File: config.mk
export PLATFORM = ihp-sg13g2
export DESIGN_NAME = lif_neuron_flat
export DESIGN_NICKNAME = d
export VERILOG_FILES = /design/src/rtl/snn_pkg.sv /design/src/rtl/lif_neuron_if.sv /design/src/rtl/lif_refract_timer.sv /design/src/rtl/lif_neuron.sv /design/src/flat_wrapper.sv
export SDC_FILE = /design/constraint.sdc
export NUM_CORES = 1
export LEC_CHECK = 0
export BUFFER_PORTS_ARGS = -buffer_cell sg13g2_buf_2
export CORE_MARGIN = 20
export CORE_UTILIZATION = 36
export DETAILED_ROUTE_END_ITERATION = 10
export RECOVER_POWER = 25
export SYNTH_ARGS = -nofsm -noshare
export SYNTH_HDL_FRONTEND = slang
export SYNTH_HIERARCHICAL = 1
export SYNTH_SLANG_ARGS = --single-unit
export TNS_END_PERCENT = 1
File: constraint.sdc
create_clock -name clk -period 3.4 [get_ports clk]
set_input_delay 0.51 -clock clk [delete_from_list [all_inputs] [get_ports clk]]
set_output_delay 0.51 -clock clk [all_outputs]
set_load 0.01 [all_outputs]
File: src/rtl/snn_pkg.sv
// Shared types and default constants for the spiking-network blocks
// (LIF neuron and STDP synapse).
package snn_pkg;

  localparam int          WEIGHT_W               = 8;
  localparam int          V_W_DEFAULT            = 16;
  localparam logic [15:0] THRESHOLD_DEFAULT      = 16'd1024;
  localparam int          LEAK_SHIFT_DEFAULT     = 4;
  localparam int          REFRACT_CYCLES_DEFAULT = 8;

  typedef enum logic [0:0] {
    INTEGRATE = 1'b0,
    REFRACT   = 1'b1
  } state_t;

  // Width of a counter that has to hold values 0..n. It is never narrower than 1 bit.
  function automatic int cnt_width(input int n);
    return (n > 0) ? $clog2(n + 1) : 1;
  endfunction

endpackage

File: src/rtl/lif_neuron_if.sv
// Spike/weight input and membrane/fire status bundle of one LIF neuron.
interface lif_neuron_if
  import snn_pkg::*;
#(
  parameter int WEIGHT_W = snn_pkg::WEIGHT_W,
  parameter int V_W      = V_W_DEFAULT
);
  logic                pre_spike;
  logic [WEIGHT_W-1:0] weight;
  logic                post_spike;
  logic [V_W-1:0]      membrane;
  logic                refractory;
  logic [15:0]         spike_count;

  modport master (
    output pre_spike, weight,
    input  post_spike, membrane, refractory, spike_count
  );

  modport slave (
    input  pre_spike, weight,
    output post_spike, membrane, refractory, spike_count
  );
endinterface

File: src/rtl/lif_refract_timer.sv
// Loadable down-counter for the refractory hold-off. Done marks the final
// refractory edge, which is the point where the count equals 1.
module lif_refract_timer #(
  parameter int CNT_W = 4
) (
  input  logic             clk,
  input  logic             reset,
  input  logic             load,
  input  logic [CNT_W-1:0] load_value,
  output logic             done
);
  logic [CNT_W-1:0] count_reg;

  always_ff @(posedge clk) begin
    if (reset) begin
      count_reg <= '0;
    end else if (load) begin
      count_reg <= load_value;
    end else if (count_reg != '0) begin
      count_reg <= count_reg - CNT_W'(1);
    end
  end

  assign done = (count_reg == CNT_W'(1));
endmodule

File: src/rtl/lif_neuron.sv
// Leaky integrate-and-fire neuron. It integrates weight gated by pre_spike into a
// saturating membrane. It fires a one-cycle pulse, then ignores input for a fixed refractory period.
module lif_neuron
  import snn_pkg::*;
#(
  parameter int             WEIGHT_W       = snn_pkg::WEIGHT_W,
  parameter int             V_W            = V_W_DEFAULT,
  parameter logic [V_W-1:0] THRESHOLD      = V_W'(THRESHOLD_DEFAULT),
  parameter int             LEAK_SHIFT     = LEAK_SHIFT_DEFAULT,
  parameter int             REFRACT_CYCLES = REFRACT_CYCLES_DEFAULT
) (
  input  logic         clk,
  input  logic         reset,
  lif_neuron_if.slave  bus
);
  localparam int   CNT_W       = cnt_width(REFRACT_CYCLES);
  localparam logic HAS_REFRACT = (REFRACT_CYCLES > 0);

  state_t         state_reg;
  logic [V_W-1:0] v_reg;
  logic           post_reg;
  logic [15:0]    count_reg;

  logic [V_W:0]   v_leak;
  logic [V_W:0]   v_sum;
  logic [V_W-1:0] v_next;
  logic           fire;
  logic           timer_done;

  // The extra top bit of v_sum catches overflow, and the result is clamped at the ceiling instead of wrapping.
  always_comb begin
    v_leak = {1'b0, v_reg} - ({1'b0, v_reg} >> LEAK_SHIFT);
    v_sum  = v_leak + (bus.pre_spike ? {{(V_W + 1 - WEIGHT_W){1'b0}}, bus.weight}
                                     : {(V_W + 1){1'b0}});
    v_next = v_sum[V_W] ? {V_W{1'b1}} : v_sum[V_W-1:0];
    fire   = (state_reg == INTEGRATE) && (v_next >= THRESHOLD);
  end

  lif_refract_timer #(.CNT_W(CNT_W)) u_timer (
    .clk        (clk),
    .reset      (reset),
    .load       (fire && HAS_REFRACT),
    .load_value (CNT_W'(REFRACT_CYCLES)),
    .done       (timer_done)
  );

  always_ff @(posedge clk) begin
    if (reset) begin
      state_reg <= INTEGRATE;
      v_reg     <= '0;
      post_reg  <= 1'b0;
      count_reg <= '0;
    end else begin
      post_reg <= 1'b0;
      case (state_reg)
        INTEGRATE: begin
          if (fire) begin
            post_reg <= 1'b1;
            v_reg    <= '0;
            if (count_reg != 16'hFFFF) count_reg <= count_reg + 16'd1;
            if (HAS_REFRACT) state_reg <= REFRACT;
          end else begin
            v_reg <= v_next;
          end
        end
        REFRACT: begin
          v_reg <= '0;
          if (timer_done) state_reg <= INTEGRATE;
        end
        default: state_reg <= INTEGRATE;
      endcase
    end
  end

  assign bus.post_spike  = post_reg;
  assign bus.membrane    = v_reg;
  assign bus.refractory  = (state_reg == REFRACT);
  assign bus.spike_count = count_reg;
endmodule

File: src/flat_wrapper.sv
// flat-port wrapper written by rule: the top's interface ports become plain ports
module lif_neuron_flat import snn_pkg::*;
#(
  parameter int             WEIGHT_W       = snn_pkg::WEIGHT_W,
  parameter int             V_W            = V_W_DEFAULT,
  parameter logic [V_W-1:0] THRESHOLD      = V_W'(THRESHOLD_DEFAULT),
  parameter int             LEAK_SHIFT     = LEAK_SHIFT_DEFAULT,
  parameter int             REFRACT_CYCLES = REFRACT_CYCLES_DEFAULT
)
  (clk, reset, bus_pre_spike, bus_weight, bus_post_spike, bus_membrane, bus_refractory, bus_spike_count);
  lif_neuron_if #(.WEIGHT_W(WEIGHT_W), .V_W(V_W)) bus_i ();
  input  logic clk;
  input  logic reset;
  input wire logic [$bits(bus_i.pre_spike)-1:0] bus_pre_spike;
  input wire logic [$bits(bus_i.weight)-1:0] bus_weight;
  output wire logic [$bits(bus_i.post_spike)-1:0] bus_post_spike;
  output wire logic [$bits(bus_i.membrane)-1:0] bus_membrane;
  output wire logic [$bits(bus_i.refractory)-1:0] bus_refractory;
  output wire logic [$bits(bus_i.spike_count)-1:0] bus_spike_count;
  assign bus_i.pre_spike = bus_pre_spike;
  assign bus_i.weight = bus_weight;
  assign bus_post_spike = bus_i.post_spike;
  assign bus_membrane = bus_i.membrane;
  assign bus_refractory = bus_i.refractory;
  assign bus_spike_count = bus_i.spike_count;
  lif_neuron #(.WEIGHT_W(WEIGHT_W), .V_W(V_W), .THRESHOLD(THRESHOLD), .LEAK_SHIFT(LEAK_SHIFT), .REFRACT_CYCLES(REFRACT_CYCLES)) u_core (.clk(clk), .reset(reset), .bus(bus_i));
endmodule
==> summary.md, run 1 <==
| Metric | Value |
|---|---|
| Tcrit/Tclk final | `0.858` |
| Post-CTS resize count | `0` |
| CP Launch Type | `input pin` |
| Pins over their fanout limit | `0` |
| Run status | `finished clean` |
| DRC Markers | `0` |
| Num CTS Buffers | `9` |
| Total Neg Setup Slack | `0 ns` |
| Hold WS | `0.333 ns` |
| WP data required | `3.51 ns` |
| Area Overhead vs Synth | `9.35%` |
| Vias | `3537` |
| Average cell area after synthesis | `13.2 sq um` |
| Clock buffer depth | `2` |
| Initial Util | `0.376` |
| Chip width | `174 um` |
| RSZ-0062 raised after global routing | `no` |
| Wire per inst | `21.9 um` |
| P per Cell Area | `145 nW/um^2` |
| Share of total power in combinational logic | `0.179` |
| DR iter-0 viols | `242` |
| Worst Path Max Fanout | `8` |
| Postcts setup bufs | `0` |
| Final Cell Area | `7050 sq um` |
| P_sw | `0.229 mW` |
| I/O Pins | `45` |
| First-pass GRT wire length | `20.7 mm` |
| Placer Congestion | `0.516` |
| Post-detailed-routing wire length | `12.6 mm` |
| Clk pwr share | `0.204` |
| Cts-stage hold buffer count | `0` |
| Register area share after synthesis | `0.289` |
| Worst skew pair latency | `0.23 ns` |
| Area leader, netlist | `dfrbpq_1` |
| Synth top area share | `0.289` |
| Fmax | `343 MHz` |
| Root buffer cell | `buf_4` |
| Vias per cell | `6.15` |
| Worst Tran Pin Value | `0.389 ns` |
| I/O Buffers | `44` |
| Seq pwr share | `0.617` |
| Fillers | `1132` |
| Die Ht | `174 um` |
| Synth Flop Type | `dfrbpq_1` |
| DIE AREA | `30200 sq um` |
| #FFs+latches synth | `38` |
| # diodes | `0` |
| Max cap viols | `0` |
| Routed Antenna Nets | `0` |
| Final Max Slew Viols | `0` |
| Tap Count | `0` |
| Synth warn | `5` |
| Fraction of final layout cells with drive strength greater than 1 | `0.0765` |
| 1st-pass router iterations | `4` |
| Vias in the first global route | `3461` |
| Synth unique cells | `35` |
| Peak supply drop | `4.34 mV` |
| P_leak | `649 nW` |
| Switching share of power | `0.225` |
| Final setup fails | `0` |
| DP HPWL | `10.0 mm` |
| Crit end category | `flip-flop` |
| Final Hold Viols | `0` |
| Final core utilization | `0.411` |
| Pin count of the biggest net entering global routing | `9` |
| Critical path class | `in -> reg` |
| Row count | `34` |
| Initial antenna violation count | `0` |
| R2r setup slk | `0.79 ns` |
| Relative slew slack | `0.845` |
| Tot GR Track Use | `0.0572` |
| Nets | `586` |
| Worst min path class | `reg -> reg` |
| Syn Inst Count | `489` |
| Int Pwr | `0.791 mW` |
| Core box area | `17100 sq um` |
| Largest cells by area after synthesis | `dfrbpq_1, xnor2_1, nor2_1` |
| Clock transition at the registers of the reported paths | `0.04 ns` |
| Mapped Area | `6440 sq um` |
| CTS tree | `done` |
| H-Tree Level Count | `3` |
| DP Area | `6930 sq um` |
| Crit path DAT | `3.03 ns` |
| Post-layout min period | `2.92 ns` |
| Global route total overflow | `0` |
| Clock sink total | `38` |
| Fin Clk Skew | `0.0137 ns` |
-- routing by layer --
metal	GRT usage	up-vias	routed length, um
Metal1	-	1841	-
Metal2	0.145	1580	6490
Metal3	0.0899	116	5590
Metal4	0	0	526
Metal5	0	-	0
-- logic make-up (layout without fill, tap and decap cells) --
logic type	after synthesis	after routing	share of synthesized area
flip-flops	38	38	0.289
XOR/XNOR	38	38	0.0856
multiplexers	15	15	0.0422
buffers and inverters	63	104	0.0845
AND/OR/NAND/NOR	219	219	0.310
other	3	48	0.00338
AO/OA/AOI/OAI	113	113	0.185
-- critical path: stages --
cell      delay (ns)
buf_2           0.09
buf_1           0.15
buf_1           0.18
and2_1          0.20
xnor2_1         0.20
a221oi_1        0.33
a221oi_1        0.14
nand3b_1        0.14
a221oi_1        0.14
nand4_1         0.31
nand2b_1        0.16
inv_1           0.15
nor2_1          0.10
a21o_1          0.16
nor2_1          0.05
-- power by group through the flow --
stage	Sequential, mW	Combinational [mW]	Clock [mW]
after floorplan	0.633	0.149	0
after detailed placement	0.638	0.180	0
after CTS	0.630	0.181	0.217
after global placement	0.637	0.177	0
after global routing	0.631	0.204	0.233
final	0.630	0.183	0.208
-- layout make-up --
| cell class | instances | area [sq um] | area share |
|---|---|---|---|
| Clock inverter | 2 | 10.9 | 0.00155 |
| Tie cell | 48 | 348 | 0.0494 |
| Multi-Input combinational cell | 385 | 4020 | 0.570 |
| Clock buffer | 9 | 131 | 0.0185 |
| Inverter | 26 | 142 | 0.0201 |
| Timing Repair Buffer | 67 | 537 | 0.0762 |
| Sequential cell | 38 | 1860 | 0.264 |
-- cell usage in the layout (no fill, tap or decap) --
| master | synthesis | layout |
|---|---|---|
| nor2_1 | 50 | 50 |
| or3_1 | 4 | 4 |
| nor2b_1 | 25 | 25 |
| nor3_1 | 16 | 16 |
| xor2_1 | 9 | 9 |
| buf_1 | 20 | 39 |
| a21oi_1 | 29 | 29 |
| nor2b_2 | 1 | 1 |
| or2_1 | 6 | 6 |
| tiehi | 2 | 39 |
| a22oi_1 | 11 | 11 |
| nor4_1 | 12 | 12 |
| buf_4 | 3 | 9 |
| a21oi_2 | 2 | 2 |
| xnor2_1 | 29 | 29 |
| nand2b_1 | 19 | 19 |
| dfrbpq_1 | 38 | 38 |
| and3_1 | 6 | 6 |
| and4_1 | 5 | 5 |
| mux2_1 | 15 | 15 |
| nand3_1 | 9 | 9 |
| inv_1 | 26 | 28 |
| or4_1 | 3 | 3 |
| nand4_1 | 6 | 6 |
| nor4_2 | 1 | 1 |
| nand2_1 | 33 | 33 |
| buf_2 | 8 | 28 |
| nand3b_1 | 3 | 3 |
| and2_1 | 17 | 17 |
| a221oi_1 | 14 | 14 |
| nor3_2 | 3 | 3 |
| tielo | 1 | 9 |
| o21ai_1 | 40 | 40 |
| a21o_1 | 17 | 17 |
-- path summary, 6_finish.rpt --
| check | from | depth (start not counted) | to |
|---|---|---|---|
| hold / removal | u_core/bus.spike_count[15] | 2 | u_core/bus.spike_count[15] |
| hold reg to reg | u_core/bus.spike_count[15] | 2 | u_core/bus.spike_count[15] |
| setup / recovery | bus_pre_spike | 15 | u_core/u_timer/count_reg[0] |
| setup reg to reg | u_core/bus.membrane[7] | 13 | u_core/u_timer/count_reg[0] |
-- stage by stage --
stage | setup slack (ns) | instances | total power, mW
floorplan | 0.946 | 534 | 0.781
global placement | 0.465 | 564 | 0.814
detailed placement | 0.318 | 564 | 0.818
CTS | 0.539 | 575 | 1.03
global route | 0.282 | 575 | 1.07
finish | 0.484 | 575 | 1.02
-- synthesized netlist by cell type (2+ instances only) --
cell type   n
nor2_1     50
o21ai_1    40
dfrbpq_1   38
nand2_1    33
a21oi_1    29
xnor2_1    29
inv_1      26
nor2b_1    25
buf_1      20
nand2b_1   19
a21o_1     17
and2_1     17
nor3_1     16
mux2_1     15
a221oi_1   14
nor4_1     12
a22oi_1    11
nand3_1     9
xor2_1      9
buf_2       8
and3_1      6
buf_8       6
nand4_1     6
or2_1       6
and4_1      5
or3_1       4
buf_4       3
nand3b_1    3
nor3_2      3
or4_1       3
a21oi_2     2
tiehi       2
(Power assumes the default switching activity.)
==> run 2: changes to the inputs <==
--- a/config.mk
+++ b/config.mk
@@ -12,6 +12,5 @@
 export RECOVER_POWER = 25
 export SYNTH_ARGS = -nofsm -noshare
 export SYNTH_HDL_FRONTEND = slang
-export SYNTH_HIERARCHICAL = 1
 export SYNTH_SLANG_ARGS = --single-unit
 export TNS_END_PERCENT = 1
==> constraint.sdc (replaced) <==
create_clock -name clk -period 2.8 [get_ports clk]
set_input_delay 0.42 -clock clk [delete_from_list [all_inputs] [get_ports clk]]
set_output_delay 0.42 -clock clk [all_outputs]
set_load 0.01 [all_outputs]
==> run 2 against run 1 <==
  * Clock-buffer cell count is the same
  * Hold slack worse by 0.010 ns
  * Routed wire length shrank 18%
  * Total power increased by 17%
==> summary.md, run 2 <==
| Metric | Value |
|---|---|
| Vias in the first global route | `2782 (-20%)` |
| Dpl ws | `0.135 ns (-0.183 ns)` |
| Vias | `2873 (-19%)` |
| Final Hold Viols | `0 (unchanged)` |
| Clock transition at the registers of the reported paths | `0.04 ns (about the same)` |
| Crit path DAT | `2.55 ns (-0.48 ns)` |
| DRC Markers | `0 (unchanged)` |
| I/O Buffers | `44 (unchanged)` |
| Synth unique cells | `37 (+5.7%)` |
| Final Cell Area | `6310 sq um (-10%)` |
| Fraction of final layout cells with drive strength greater than 1 | `0.0960 (+0.0195)` |
| DIE AREA | `27300 sq um (-9.7%)` |
| #FFs+latches synth | `38 (unchanged)` |
| Routed Antenna Nets | `0 (unchanged)` |
| Final core utilization | `0.418 (+0.00698)` |
| Total Neg Setup Slack | `0 ns (unchanged)` |
| Placer Congestion | `0.465 (-9.9%)` |
| Run status | `finished clean` |
| Commonest non-fill, non-tap cell in the layout | `nor2_1` |
| Worst Path Max Fanout | `7 (-1)` |
| Wire per inst | `20.6 um (-6.0%)` |
| First-pass GRT wire length | `16.5 mm (-20%)` |
| Clock sink total | `38 (unchanged)` |
| Register area share after synthesis | `0.330 (+0.0415)` |
| RSZ-0062 raised after global routing | `no` |
| # diodes | `0 (unchanged)` |
| Average cell area after synthesis | `13.8 sq um (+4.5%)` |
| Area Overhead vs Synth | `11.9%` |
| Synth Flop Type | `dfrbpq_1` |
| Worst min path class | `reg -> reg` |
| Tcrit/Tclk final | `0.874` |
| Worst skew pair latency | `0.23 ns (about the same)` |
| Peak supply drop | `4.26 mV (-1.9%)` |
| Chip width | `165 um (-5.0%)` |
| Num CTS Buffers | `9 (unchanged)` |
| Syn Inst Count | `409 (-16%)` |
| Global route total overflow | `0 (unchanged)` |
| Worst setup margin | `0.352 ns (-0.132 ns)` |
| Synth top area share | `0.330 (+0.0415)` |
| Post-detailed-routing wire length | `10.3 mm (-18%)` |
| Crit end category | `flip-flop` |
| Relative slew slack | `0.868 (+0.0230)` |
| Pins over their fanout limit | `0 (unchanged)` |
| Tot GR Track Use | `0.0524 (-0.00478)` |
| CTS tree | `done` |
| Core box area | `15100 sq um (-12%)` |
| Fillers | `976 (-14%)` |
| Initial Util | `0.373 (-0.00249)` |
| Most frequent cells in the layout | `nor2_1, buf_1, dfrbpq_1, tiehi, o21ai_1` |
| Fmax | `408 MHz` |
| Row count | `32 (-5.9%)` |
| Count leader, synth | `nor2_1` |
| WP data required | `2.90 ns (-0.61 ns)` |
| Root buffer cell | `buf_4` |
| Total power | `1.20 mW (+17%)` |
| Nets | `511 (-13%)` |
| P per Cell Area | `190 nW/um^2 (+31%)` |
| P_leak | `568 nW (-12%)` |
| Vias per cell | `5.75 (-6.6%)` |
| Area leader, netlist | `dfrbpq_1` |
| Cts-stage hold buffer count | `0 (unchanged)` |
| Top cells by count, synth | `nor2_1, dfrbpq_1, o21ai_1` |
| Worst Tran Pin Value | `0.331 ns (-0.0577 ns)` |
| Final Max Slew Viols | `0 (unchanged)` |
| Finished Layout Cells | `500 (-13%)` |
| H-Tree Level Count | `3 (unchanged)` |
| Largest cells by area after synthesis | `dfrbpq_1, xnor2_1, o21ai_1` |
| Inst Count DP | `489 (-13%)` |
| Tap Count | `0 (unchanged)` |
| 1st-pass router iterations | `4 (unchanged)` |
| Clock buffer depth | `2 (unchanged)` |
| DP Area | `6190 sq um (-11%)` |
| Post-layout min period | `2.45 ns` |
| Final setup fails | `0 (unchanged)` |
| Postcts setup bufs | `0 (unchanged)` |
| Synth warn | `1 (-4)` |
| Pin count of the biggest net entering global routing | `9 (unchanged)` |
| Critical path class | `in -> reg` |
| CP Launch Type | `input pin` |
| Fin Clk Skew | `0.0112 ns (-0.00249 ns)` |
| DP HPWL | `8.15 mm (-18%)` |
| Initial antenna violation count | `0 (unchanged)` |
| Max cap viols | `0 (unchanged)` |
| I/O Pins | `45 (unchanged)` |
| Mapped Area | `5630 sq um (-13%)` |
| Hold WS | `0.323 ns (-0.0101 ns)` |
| Post-CTS resize count | `0 (unchanged)` |
| DR iter-0 viols | `131 (-46%)` |
| Die Ht | `165 um (-5.0%)` |
==> run 2: layout make-up <==
cell class / instances / area (sq um) / area share
clock buffers: 9 / 131 / 0.0207
clock inverters: 2 / 10.9 / 0.00173
inverters: 19 / 103 / 0.0164
multi-input cells: 321 / 3340 / 0.530
flip-flops and latches: 38 / 1860 / 0.295
tie cells: 44 / 319 / 0.0506
repair buffers: 67 / 539 / 0.0854
==> run 2: path summary, 6_finish.rpt <==
check | from | end | slack [ns] | depth (start not counted)
min reg2reg | u_core.bus.spike_count[15] | u_core.bus.spike_count[15] | 0.32 | 2
min | u_core.bus.spike_count[15] | u_core.bus.spike_count[15] | 0.32 | 2
max reg2reg | u_core.bus.membrane[4] | u_core.bus.spike_count[1] | 0.40 | 12
max | bus_pre_spike | u_core.bus.spike_count[1] | 0.35 | 14
==> run 2: where the power goes <==
part           internal (mW)  total (mW)  switching, mW
sequential             0.747       0.758         0.0102
combinational         0.0766       0.186          0.110
clock                  0.120       0.252          0.132
total                  0.944        1.20          0.251
==> run 2: layer usage <==
| layer | wire (um) | up-vias | GRT usage |
|---|---|---|---|
| Metal1 | - | 1566 | - |
| Metal2 | 5680 | 1261 | 0.134 |
| Metal4 | 235 | 0 | 0.000507 |
| Metal3 | 4380 | 46 | 0.0816 |
| Metal5 | 0 | - | 0 |
==> run 2: cells by family (layout without fill, tap and decap cells) <==
group	Yosys count	after routing	share of synthesized area
other	2	44	0.00258
buffers and inverters	48	97	0.0738
and+or+nand+nor	182	182	0.292
DFF	38	38	0.330
muxes	14	14	0.0454
xor gates and xnor gates	37	37	0.0953
AOI/OAI and AO/OA	88	88	0.160
==> run 2: worst max-delay path, cell delays in order <==
cell and delay, ns:
buf_2 0.08, buf_1 0.14, and2_1 0.13, xnor2_1 0.13, a221oi_1 0.19, a21o_1 0.15
a221oi_1 0.27, a221oi_1 0.17, nor4_2 0.24, o21ai_1 0.10, buf_2 0.13, buf_1 0.15
or3_1 0.15, a21oi_1 0.07
==> run 3: changes to the inputs <==
--- a/config.mk
+++ b/config.mk
@@ -7,8 +7,10 @@
 export LEC_CHECK = 0
 export BUFFER_PORTS_ARGS = -buffer_cell sg13g2_buf_2
 export CORE_MARGIN = 20
-export CORE_UTILIZATION = 36
+export CORE_UTILIZATION = 45
+export CTS_BUF_LIST = sg13g2_buf_2 sg13g2_buf_4 sg13g2_buf_8
 export DETAILED_ROUTE_END_ITERATION = 10
+export MAX_ROUTING_LAYER = Metal4
 export RECOVER_POWER = 25
 export SYNTH_ARGS = -nofsm -noshare
 export SYNTH_HDL_FRONTEND = slang
==> run 3 against run 2 <==
  * Critical path depth is 3 lower
  * Routed wire length is 2.2% lower
  * Hold slack worse by 0.0039 ns
  * Global-route usage is 3.2 points higher
  * Maximum frequency is 1.8% lower
  * Setup slack worse by 0.046 ns
==> summary.md, run 3 (synthesized netlist as in run 2, its figures left out) <==
| Metric | Value |
|---|---|
| Tot GR Track Use | `0.0840 (+0.0316)` |
| Row count | `28 (-13%)` |
| Initial antenna violation count | `0 (unchanged)` |
| Hold WS | `0.319 ns (-0.00388 ns)` |
| Pins over their fanout limit | `0 (unchanged)` |
| Post-CTS resize count | `0 (unchanged)` |
| Root buffer cell | `buf_4` |
| Area of the multi-input gates | `3340 sq um (unchanged)` |
| Worst Path Max Fanout | `8 (+1)` |
| Fmax | `401 MHz (-1.8%)` |
| Crit-path leading delay family | `compound AO/OA/AOI/OAI gates` |
| FF+latch area | `1860 sq um (unchanged)` |
| P_leak | `360 nW (-37%)` |
| Tap Count | `0 (unchanged)` |
| Fraction of final layout cells with drive strength greater than 1 | `0.0954 (-0.000573)` |
| Post-detailed-routing wire length | `10.1 mm (-2.2%)` |
| Fillers | `708 (-27%)` |
| Metal3 usage | `0.0961 (+0.0146)` |
| Peak supply drop | `3.60 mV (-16%)` |
| Worst min path class | `reg -> reg` |
| Cts-stage hold buffer count | `0 (unchanged)` |
| DP HPWL | `8.13 mm (-0.32%)` |
| GR peak layer | `Metal2` |
| Global route total overflow | `0 (unchanged)` |
| Clock buffer depth | `2 (unchanged)` |
| Chip width | `152 um (-8.0%)` |
| Hold wc startpoint | `u_core.bus.spike_count[8]` |
| H-Tree Level Count | `3 (unchanged)` |
| Area Overhead vs Synth | `12.4%` |
| Crit end category | `flip-flop` |
| Worst R2R End | `u_core.bus.spike_count[9]` |
| Tcrit/Tclk final | `0.891 (+0.0163)` |
| I/O Buffers | `44 (unchanged)` |
| P_sw | `0.246 mW (-2.2%)` |
| Final Max Slew Viols | `0 (unchanged)` |
| DIE AREA | `23100 sq um (-15%)` |
| First-pass GRT wire length | `16.5 mm (+0.30%)` |
| Slowest CP cell | `o21ai_1` |
| Final core utilization | `0.537 (+0.120)` |
| Most frequent cells in the layout | `buf_1, nor2_1, dfrbpq_1, tiehi, o21ai_1` |
| Worst skew pair latency | `0.23 ns (about the same)` |
| Final setup fails | `0 (unchanged)` |
| Clock transition at the registers of the reported paths | `0.05 ns (about the same)` |
| R2r worst-path depth | `11 (-1)` |
| Postcts setup bufs | `0 (unchanged)` |
| R2r setup slk | `0.31 ns (-0.09 ns)` |
| Critical path class | `reg -> reg` |
| Commonest non-fill, non-tap cell in the layout | `buf_1` |
| Worst setup path startpoint | `u_core.bus.membrane[4]` |
| Core box area | `11800 sq um (-22%)` |
| Crit path DAT | `2.60 ns (+0.05 ns)` |
| FF-to-FF Start | `u_core.bus.membrane[4]` |
| CTS tree | `done` |
| DP Area | `6220 sq um (+0.44%)` |
| Die Ht | `152 um (-8.0%)` |
| Fin Clk Skew | `0.00960 ns (-0.00158 ns)` |
| Num CTS Buffers | `9 (unchanged)` |
| Int Pwr | `0.945 mW (+0.15%)` |
| # diodes | `0 (unchanged)` |
| Total power | `1.19 mW (-0.37%)` |
| Placer Congestion | `0.655 (+41%)` |
| Vias in the first global route | `2856 (+2.7%)` |
| Wire per inst | `20.0 um (-2.8%)` |
| Routed Antenna Nets | `0 (unchanged)` |
| Initial Util | `0.478 (+0.105)` |
| Worst path buffer plus inverter count | `1 (-3)` |
| Relative slew slack | `0.822 (-0.0464)` |
| Largest stage delay, worst path | `0.38 ns (+0.11 ns)` |
| WP data required | `2.91 ns (about the same)` |
| Run status | `finished clean` |
| Vias per cell | `5.71 (-0.60%)` |
| 1st-pass router iterations | `4 (unchanged)` |
| Vias | `2873 (unchanged)` |
| Switching share of power | `0.206 (-0.00394)` |
| Worst hold path depth | `2 (unchanged)` |
| Share of total power in combinational logic | `0.156 (about the same)` |
| Clock sink total | `38 (unchanged)` |
| Clk pwr share | `0.207 (-0.004)` |
| Hold endpoint | `u_core.bus.spike_count[8]` |
| P per Cell Area | `188 nW/um^2 (-0.80%)` |
| I/O Pins | `45 (unchanged)` |
| Metal4 Usage GRT | `0 (-0.000507)` |
| Cells along the critical path | `xnor2_1, xnor2_1, xnor2_1, a21oi_1, a221oi_1, a21oi_1, mux2_2, o21ai_1, buf_4, nand3b_1, a21oi_1` |
| Nets | `514 (+0.59%)` |
| DR iter-0 viols | `202 (+54%)` |
| Post-layout min period | `2.49 ns (+0.0456 ns)` |
| Metal2 Resource Use GR | `0.152 (+0.0184)` |
| DRC Markers | `0 (unchanged)` |
| Worst Tran Pin Value | `0.448 ns (+0.116 ns)` |
| Total Neg Setup Slack | `0 ns (unchanged)` |
| Final Hold Viols | `0 (unchanged)` |
| Final Cell Area | `6330 sq um (+0.43%)` |
| CP Launch Type | `flip-flop` |
| Max cap viols | `0 (unchanged)` |
| Pin count of the biggest net entering global routing | `9 (unchanged)` |
| Seq pwr share | `0.636 (+0.003)` |
| RSZ-0062 raised after global routing | `no` |
==> run 3: cell types whose count changed in the layout (fill, tap and decap cells not counted) <==
cell	previous run	this run
buf_2	29	28
buf_1	38	41
buf_4	9	10
==> run 3: metal layers <==
metal,part of all wire,wire [um]
Metal2,0.51,5180
Metal3,0.45,4540
Metal4,0.035,355
Metal5,0,0
==> run 3: per-stage QoR <==
stage | setup slack [ns] | std cells
floorplan | 0.617 | 451
global placement | 0.171 | 492
detailed placement | 0.0695 | 492
CTS | 0.314 | 503
global route | 0.0597 | 503
finish | 0.306 | 503
==> run 3: layout make-up <==
class                   instances  area share
flip-flops and latches         38       0.294
tie cells                      44      0.0504
clock inverters                 2     0.00172
repair buffers                 70      0.0894
multi-input cells             321       0.528
inverters                      19      0.0163
clock buffers                   9      0.0206
==> run 3: worst max-delay path by stage <==
stage	depth (start not counted)	slack [ns]	end
final	11	0.31	u_core.bus.spike_count[9]
after global routing	11	0.06	u_core.bus.spike_count[1]
after CTS	11	0.31	u_core.bus.spike_count[1]
after detailed placement	13	0.07	u_core.bus.spike_count[1]
after global placement	13	0.17	u_core.bus.spike_count[9]
after floorplan	13	0.62	u_core.bus.spike_count[7]
==> run 3: worst reg2reg max path, stage delays in order (launching register included) <==
cell and delay [ns]:
dfrbpq_1 0.28, xnor2_1 0.22, xnor2_1 0.20, xnor2_1 0.18
a21oi_1 0.07, a221oi_1 0.32, a21oi_1 0.15, mux2_2 0.18
o21ai_1 0.38, buf_4 0.24, nand3b_1 0.09, a21oi_1 0.06
==> run 3: power by group through the flow <==
stage,clock network (mW),logic (mW),registers [mW]
floorplan,0,0.147,0.764
global placement,0,0.183,0.767
detailed placement,0,0.187,0.767
CTS,0.260,0.188,0.758
global route,0.281,0.208,0.760
finish,0.247,0.186,0.758
